--- src/rtl/alu_seq_pkg.sv ---
// Shared definitions for the ALU front-end sequencer: FSM states and
// command byte field positions.
package alu_seq_pkg;

    typedef enum logic [2:0] {
        S_CMD  = 3'd0,
        S_A    = 3'd1,
        S_B    = 3'd2,
        S_EXEC = 3'd3,
        S_OUT  = 3'd4
    } state_t;

    // Command byte layout; bits [7:6] are reserved and ignored.
    localparam int unsigned CMD_FUNC_LSB = 0;
    localparam int unsigned CMD_FUNC_MSB = 3;
    localparam int unsigned CMD_USE_ACC  = 4;
    localparam int unsigned CMD_CLEAR    = 5;

endpackage

--- src/rtl/alu_seq_outreg.sv ---
// Result holding register with downstream valid/ready handshake.
// Optional feature macro: ALU_SEQ_FLAGS_EN adds zero/negative flags
// captured alongside the result.
module alu_seq_outreg #(
    parameter int unsigned W = 8
) (
    input  logic         clk,
    input  logic         rst,
    input  logic         load,
    input  logic [W-1:0] result,
    input  logic         ready,
`ifdef ALU_SEQ_FLAGS_EN
    output logic         flag_zero,
    output logic         flag_neg,
`endif
    output logic [W-1:0] data,
    output logic         valid
);

    // Capture the result on load; valid drops only after a downstream transfer.
    always_ff @(posedge clk) begin
        if (rst) begin
            data  <= '0;
            valid <= 1'b0;
        end else if (load) begin
            data  <= result;
            valid <= 1'b1;
        end else if (valid && ready) begin
            valid <= 1'b0;
        end
    end

`ifdef ALU_SEQ_FLAGS_EN
    // Flags are held with the data and update only when a new result loads.
    always_ff @(posedge clk) begin
        if (rst) begin
            flag_zero <= 1'b0;
            flag_neg  <= 1'b0;
        end else if (load) begin
            flag_zero <= (result == '0);
            flag_neg  <= result[W-1];
        end
    end
`endif

endmodule

--- src/rtl/alu_sequencer.sv ---
// Byte-stream front end for eight_bit_alu: parses command/operand bytes,
// drives registered ALU inputs, captures the result into an accumulator
// and presents it downstream.
// Optional feature macro: ALU_SEQ_FLAGS_EN adds flag_zero_o / flag_neg_o.
module alu_sequencer
    import alu_seq_pkg::*;
#(
    parameter int unsigned          DATA_W    = 8,
    parameter int unsigned          FUNC_W    = 4,
    parameter logic [DATA_W-1:0]    ACC_RESET = '0
) (
    input  logic              clk_i,
    input  logic              rst_i,
    input  logic [DATA_W-1:0] in_data_i,
    input  logic              in_valid_i,
    output logic              in_ready_o,
    output logic [DATA_W-1:0] out_data_o,
    output logic              out_valid_o,
    input  logic              out_ready_i,
    output logic [DATA_W-1:0] alu_a_o,
    output logic [DATA_W-1:0] alu_b_o,
    output logic [FUNC_W-1:0] alu_f_o,
    input  logic [DATA_W-1:0] alu_y_i,
`ifdef ALU_SEQ_FLAGS_EN
    output logic              flag_zero_o,
    output logic              flag_neg_o,
`endif
    output logic              busy_o
);

    state_t            state;
    state_t            state_next;
    logic              in_fire;
    logic              exec;
    logic [DATA_W-1:0] acc;

    assign in_fire = in_valid_i && in_ready_o;
    assign busy_o  = (state != S_CMD);

    // State register.
    always_ff @(posedge clk_i) begin
        if (rst_i) state <= S_CMD;
        else       state <= state_next;
    end

    // Next-state, input ready and execute strobe.
    always_comb begin
        state_next = state;
        in_ready_o = 1'b0;
        exec       = 1'b0;
        case (state)
            S_CMD: begin
                in_ready_o = 1'b1;
                if (in_valid_i) begin
                    if (in_data_i[CMD_CLEAR])        state_next = S_CMD;
                    else if (in_data_i[CMD_USE_ACC]) state_next = S_B;
                    else                             state_next = S_A;
                end
            end
            S_A: begin
                in_ready_o = 1'b1;
                if (in_valid_i) state_next = S_B;
            end
            S_B: begin
                in_ready_o = 1'b1;
                if (in_valid_i) state_next = S_EXEC;
            end
            S_EXEC: begin
                exec       = 1'b1;
                state_next = S_OUT;
            end
            S_OUT: begin
                if (out_valid_o && out_ready_i) state_next = S_CMD;
            end
            default: state_next = S_CMD;
        endcase
    end

    // ALU input registers and accumulator; clear overrides use_acc.
    always_ff @(posedge clk_i) begin
        if (rst_i) begin
            acc     <= ACC_RESET;
            alu_a_o <= '0;
            alu_b_o <= '0;
            alu_f_o <= '0;
        end else begin
            if (in_fire) begin
                case (state)
                    S_CMD: begin
                        alu_f_o <= in_data_i[CMD_FUNC_MSB:CMD_FUNC_LSB];
                        if (in_data_i[CMD_CLEAR])        acc     <= ACC_RESET;
                        else if (in_data_i[CMD_USE_ACC]) alu_a_o <= acc;
                    end
                    S_A:     alu_a_o <= in_data_i;
                    S_B:     alu_b_o <= in_data_i;
                    default: ;
                endcase
            end
            if (exec) acc <= alu_y_i;
        end
    end

    alu_seq_outreg #(
        .W(DATA_W)
    ) u_outreg (
        .clk       (clk_i),
        .rst       (rst_i),
        .load      (exec),
        .result    (alu_y_i),
        .ready     (out_ready_i),
`ifdef ALU_SEQ_FLAGS_EN
        .flag_zero (flag_zero_o),
        .flag_neg  (flag_neg_o),
`endif
        .data      (out_data_o),
        .valid     (out_valid_o)
    );

endmodule

--- config.mk ---
export PLATFORM = asap7
export DESIGN_NAME = alu_sequencer
export DESIGN_NICKNAME = d
export VERILOG_FILES = /design/src/rtl/alu_seq_pkg.sv /design/src/rtl/alu_seq_outreg.sv /design/src/rtl/alu_sequencer.sv
export SDC_FILE = /design/constraint.sdc
export NUM_CORES = 1
export LEC_CHECK = 0
export CORE_MARGIN = 1.5
export CORE_UTILIZATION = 45
export CORNER = TC
export CTS_CLUSTER_SIZE = 16
export DETAILED_ROUTE_END_ITERATION = 6
export DONT_BUFFER_PORTS = 1
export PLACE_DENSITY_LB_ADDON = 0.25
export SYNTH_ARGS = -nofsm -noshare
export SYNTH_HDL_FRONTEND = slang
export SYNTH_SLANG_ARGS = --single-unit
export TNS_END_PERCENT = 10
--- constraint.sdc ---
# times in ps, capacitances in fF
create_clock -name clk_i -period 680 [get_ports clk_i]
set_clock_uncertainty 15 [all_clocks]
set_input_delay 34 -clock clk_i [delete_from_list [all_inputs] [get_ports clk_i]]
set_output_delay 34 -clock clk_i [all_outputs]
set_load 3 [all_outputs]
==> results of run 1 <==
stage by stage:
step / instance area [µm²] / cells / hold WS [ps] / power (µW)
2_1_floorplan: 27.4 / 208 / 32.4 / 96.7
3_3_place_gp: 27.4 / 250 / 19.4 / 95.2
3_5_place_dp: 27.4 / 250 / 18.8 / 95.4
4_1_cts: 33.0 / 316 / 0.717 / 162
5_1_grt: 33.1 / 318 / 2.59 / 166
6_report: 33.1 / 318 / 4.73 / 162
worst min-delay path: stages:
cell and delay, ps:
BUFx2 15, NAND2x1 8, AND4x1 16, OA21x2 22
final timing paths:
| path | cells past startpoint | start | end |
|---|---|---|---|
| worst min-delay path | 4 | out_ready_i | state[2] |
| worst min register to register | 1 | alu_a_o[1] | alu_a_o[1] |
| worst max register to register | 6 | state[0] | acc[4] |
| worst max-delay path | 6 | state[0] | acc[4] |
layout make-up:
type	count	area [µm²]
well taps	56	1.63
flip-flops and latches	40	11.7
multi-input cells	115	12.4
inverters	39	1.74
repair buffers	60	4.37
clock buffers	8	1.36
fillers	317	25.6
flip-flops by register name (all words and copies together), names as in the netlist:
| name | count |
|---|---|
| acc | 8 |
| alu_a_o | 8 |
| alu_b_o | 8 |
| u_outreg.data | 8 |
| alu_f_o | 4 |
| state | 3 |
| u_outreg.valid | 1 |
per-layer routing:
layer / vias to the layer above / global-route usage / routed length, µm
M1: 787 / - / -
M2: 1060 / 0.125 / 209
M3: 100 / 0.125 / 267
M4: 29 / 0.0262 / 54
M5: 0 / 0.0187 / 24
M6: 0 / 0 / 0
M7: - / 0 / 0
cells by family (layout without fill, tap and decap cells):
family	count (synthesis)	in the layout	share of synthesized area
AND/OR/NAND/NOR	56	56	0.192
flip-flops	40	40	0.426
buffers and inverters	53	107	0.122
AO/OA/AOI/OAI	59	59	0.260
power by group:
| group | internal (µW) | switching, µW |
|---|---|---|
| clock | 39.2 | 24.4 |
| combinational | 9.73 | 12.6 |
| sequential | 73.2 | 2.74 |
layout by cell type, fill, tap and decap left out:
master and instances:
NAND2x2 2, AND4x1 4, NAND2x1 27, AO32x1 1, DFFHQNx1 40, NOR2x2 1
OA211x2 19, AOI21x1 16, OR3x1 2, INVx3 1, OAI21x1 1, OR4x1 1
AOI211x1 1, AO21x1 9, AO21x2 1, AND3x1 5, AND2x2 1, BUFx24 2
BUFx2 65, AOI221x1 6, AND3x4 1, OR2x2 9, BUFx4f 1, OA21x2 5
INVx1 38, NOR2x1 3
==> impl_metrics.json, run 1 <==
{
  "dieArea_um2": 117,
  "worst_slew_pin_slew_ps": 142,
  "fin_ws_ps": 357,
  "grt_overflow": 0,
  "cp.required_ps": 721,
  "crit_top_cell": "BUFx2",
  "cp_cell_sequence": "NOR2x1, AND2x2, NAND2x1, BUFx2, AOI21x1, BUFx2",
  "cts.reportedPaths.clkPinSlew_ps": 40,
  "synthArstFlopShare": 0,
  "timing.final.max_slew_violations": 0,
  "vias": 1976,
  "hold_viol": 0,
  "ctsHoldBuffers": 58,
  "fin_crit_ps": 323,
  "r2r_slack_ps": 357,
  "cts.sinks": 40,
  "grt_pass1_vias": 1899,
  "final_util": 0.564,
  "grt_pass1_wl_um": 889,
  "start_util": 0.466,
  "nets": 281,
  "yosysSeqAreaShare": 0.426,
  "drv_cap": 0,
  "critPathKind": "register to register",
  "wire_per_inst_um": 1.75,
  "drtAntennaViolNets": 0,
  "numCtsBuffers": 5,
  "finalSetupViolCount": 0,
  "drive_above_1_share": 0.412,
  "syn_area_per_cell_um2": 0.132,
  "routed_via_density": 6.21,
  "synthCells": 208,
  "crit_path_end_kind": "register",
  "hold_path_class": "primary input to register",
  "clock_path_buffers": 2,
  "wl_um": 555,
  "cts.htree.levels": 2,
  "startpoint_type": "register",
  "dr.pass1.iters": 2,
  "cts_tree": "done",
  "yosysTopAreaCellShare": 0.426,
  "grt_max_degree": 25,
  "clock_latency_ps": 55,
  "synth_area_leaders": "DFFHQNx1, NAND2x1, OA211x2",
  "globalplace.congestion": 0.493,
  "io_buffers": 0,
  "p_leak_uw": 0.0302,
  "post-cts-setup-buffers": 0,
  "worst-path-max-fanout": 12,
  "crit_arrival_ps": 365,
  "peakVddDrop_v": 0.00134,
  "cellPowerDensity_nw_per_um2": 4890,
  "io_pins": 51,
  "outcome": "completed",
  "syn2layout_area_growth_pct": 21.0,
  "dp_hpwl_um": 386,
  "n_antenna_cell": 0,
  "critPathBufInv": 2,
  "rows": 28,
  "tns_ps": 0,
  "dieHeight_um": 10.8,
  "max_clock_freq_mhz": 3090,
  "synth_fp_nets": 228,
  "place_ws_ps": 390,
  "rsz0062_at_grt": "no",
  "cp_slowest_stage_delay_ps": 97,
  "grt_usage": 0.0608,
  "critical-path-slowest-cell": "DFFHQNx1",
  "drtIter0Drc": 32,
  "yosysUniqueCellTypes": 27,
  "synth_warnings": 1,
  "clockRootBuffer": "BUFx2",
  "critPathTopFamily": "simple AND/OR/NAND/NOR gates",
  "syn-cell-area_um2": 27.4,
  "synth_seq_cells": 40,
  "cts.repair.resized": 0,
  "core_region_area_um2": 58.8,
  "post-route-period-util": 0.476,
  "max-slew-margin-rel": 0.555,
  "drc": 0,
  "synth_top_cells_by_count": "DFFHQNx1, INVx1, NAND2x1",
  "synth_top_flop_cell": "DFFHQNx1",
  "dieWidth_um": 10.8,
  "yosysMostFrequentCell": "DFFHQNx1",
  "synth_area_leader_cell": "DFFHQNx1"
}
Note: power is estimated with default switching activity, not from simulation.
==> inputs of run 2 (changes only) <==
- clock period: 680 -> 320 ps (I/O delays scaled with it)
==> impl_metrics.json, run 2 (same netlist as run 1, synthesis figures left out) <==
{
  "outcome": "completed",
  "cts_tree": "done",
  "worst-path-max-fanout": 10,
  "drive_above_1_share": 0.481,
  "hold_viol": 0,
  "drtIter0Drc": 41,
  "hold_slack_ps": 3.44,
  "drc": 0,
  "clockRootBuffer": "BUFx2",
  "numCtsBuffers": 5,
  "timing.final.max_slew_violations": 0,
  "dp_hpwl_um": 387,
  "routed_via_density": 5.99,
  "worst_slew_pin_slew_ps": 150,
  "nFillCells": 323,
  "max_clock_freq_mhz": 3400,
  "cellPowerDensity_nw_per_um2": 9150,
  "drv_cap": 0,
  "crit_top_cell": "BUFx2",
  "cp_slowest_stage_delay_ps": 96,
  "crit_arrival_ps": 334,
  "cp_cell_sequence": "NOR2x1, AND2x2, NAND2x1, BUFx2, AOI21x1, BUFx2",
  "critPathKind": "register to register",
  "critical-path-slowest-cell": "DFFHQNx1",
  "final_common_cell": "BUFx2",
  "startpoint_type": "register",
  "globalplace.congestion": 0.497,
  "core_region_area_um2": 58.8,
  "wl_um": 589,
  "dieHeight_um": 10.8,
  "dieWidth_um": 10.8,
  "critPathBufInv": 2,
  "post-route-period-util": 0.919,
  "fin_crit_ps": 294,
  "grt_usage": 0.0643,
  "vias": 2114,
  "io_pins": 51,
  "hold_path_class": "primary input to register",
  "cts.reportedPaths.clkPinSlew_ps": 37,
  "dr.pass1.iters": 3,
  "rsz0062_at_grt": "no",
  "finalSetupViolCount": 0,
  "dieArea_um2": 117,
  "tns_ps": 0,
  "io_buffers": 0,
  "grt_pass1_vias": 2129,
  "cp.required_ps": 360,
  "rows": 28,
  "cts.htree.levels": 2,
  "syn2layout_area_growth_pct": 29.4,
  "critPathTopFamily": "simple AND/OR/NAND/NOR gates",
  "wire_per_inst_um": 1.67,
  "crit_path_end_kind": "register",
  "max-slew-margin-rel": 0.531,
  "n_antenna_cell": 0,
  "grt_max_degree": 26,
  "cts.repair.resized": 0,
  "p_leak_uw": 0.0334,
  "clock_latency_ps": 54,
  "clock_path_buffers": 2,
  "drtAntennaViolNets": 0,
  "cts.sinks": 40,
  "grt_overflow": 0,
  "grt_pass1_wl_um": 959,
  "mostFrequentLayoutCells": "BUFx2, DFFHQNx1, INVx1, NAND2x1, OA211x2",
  "nets": 317,
  "peakVddDrop_v": 0.00215,
  "start_util": 0.466
}
-- run 2: cell types whose count changed in the layout (fill, tap and decap cells not counted), sizes merged --
cell  delta
BUF     +35
-- run 2: final timing paths --
kind,start,to,slack [ps],depth (start not counted)
worst max-delay path,state[0],u_outreg.data[1],26,6
worst min-delay path,in_valid_i,state[0],3,4
worst max register to register,state[0],u_outreg.data[1],26,6
worst min register to register,alu_a_o[1],alu_a_o[1],61,2
-- run 2: report_power, final --
group | switching (µW) | total [µW] | internal [µW]
clock network | 49.0 | 109 | 60.0
registers | 5.69 | 161 | 156
logic | 28.7 | 54.0 | 25.3
-- run 2: stage by stage --
| step | total power, µW | utilization | cells | area (µm²) | worst slack, ps |
|---|---|---|---|---|---|
| final | 324 | 0.603 | 353 | 35.4 | 26.0 |
| after global placement | 202 | 0.469 | 252 | 27.6 | 58.6 |
| after global routing | 333 | 0.603 | 353 | 35.4 | 14.4 |
| after floorplan | 206 | - | 208 | 27.4 | 93.3 |
| after CTS | 325 | 0.603 | 353 | 35.4 | 28.9 |
| after detailed placement | 203 | 0.469 | 252 | 27.6 | 51.4 |
-- run 2: worst reg2reg max path, stage delays in order (launching register included) --
cell and delay, ps:
DFFHQNx1 96, NOR2x1 50, AND2x2 52, NAND2x1 20, BUFx2 25, AOI21x1 11
BUFx2 26
-- run 2: final cells by class --
cell class / instances / area [µm²] / area share
multi-input combinational: 115 / 12.4 / 0.349
sequential: 40 / 11.7 / 0.329
timing repair buffer: 96 / 7.03 / 0.198
inverter: 39 / 1.74 / 0.0490
tap: 56 / 1.63 / 0.0461
clock buffer: 7 / 1.01 / 0.0284
-- run 2: routing by layer --
layer  wire, µm  vias up  track usage
M3          289       90        0.137
M7            0        -            0
M5           21        0       0.0180
M2          225     1136        0.128
M6            0        0            0
M4           54       30       0.0280
M1            -      858            -
-- run 2: what timing repair did --
item                      in CTS  in global routing
hold endpoints to repair      40                  0
setup buffers                  0                  0
hold buffers                  94                  0
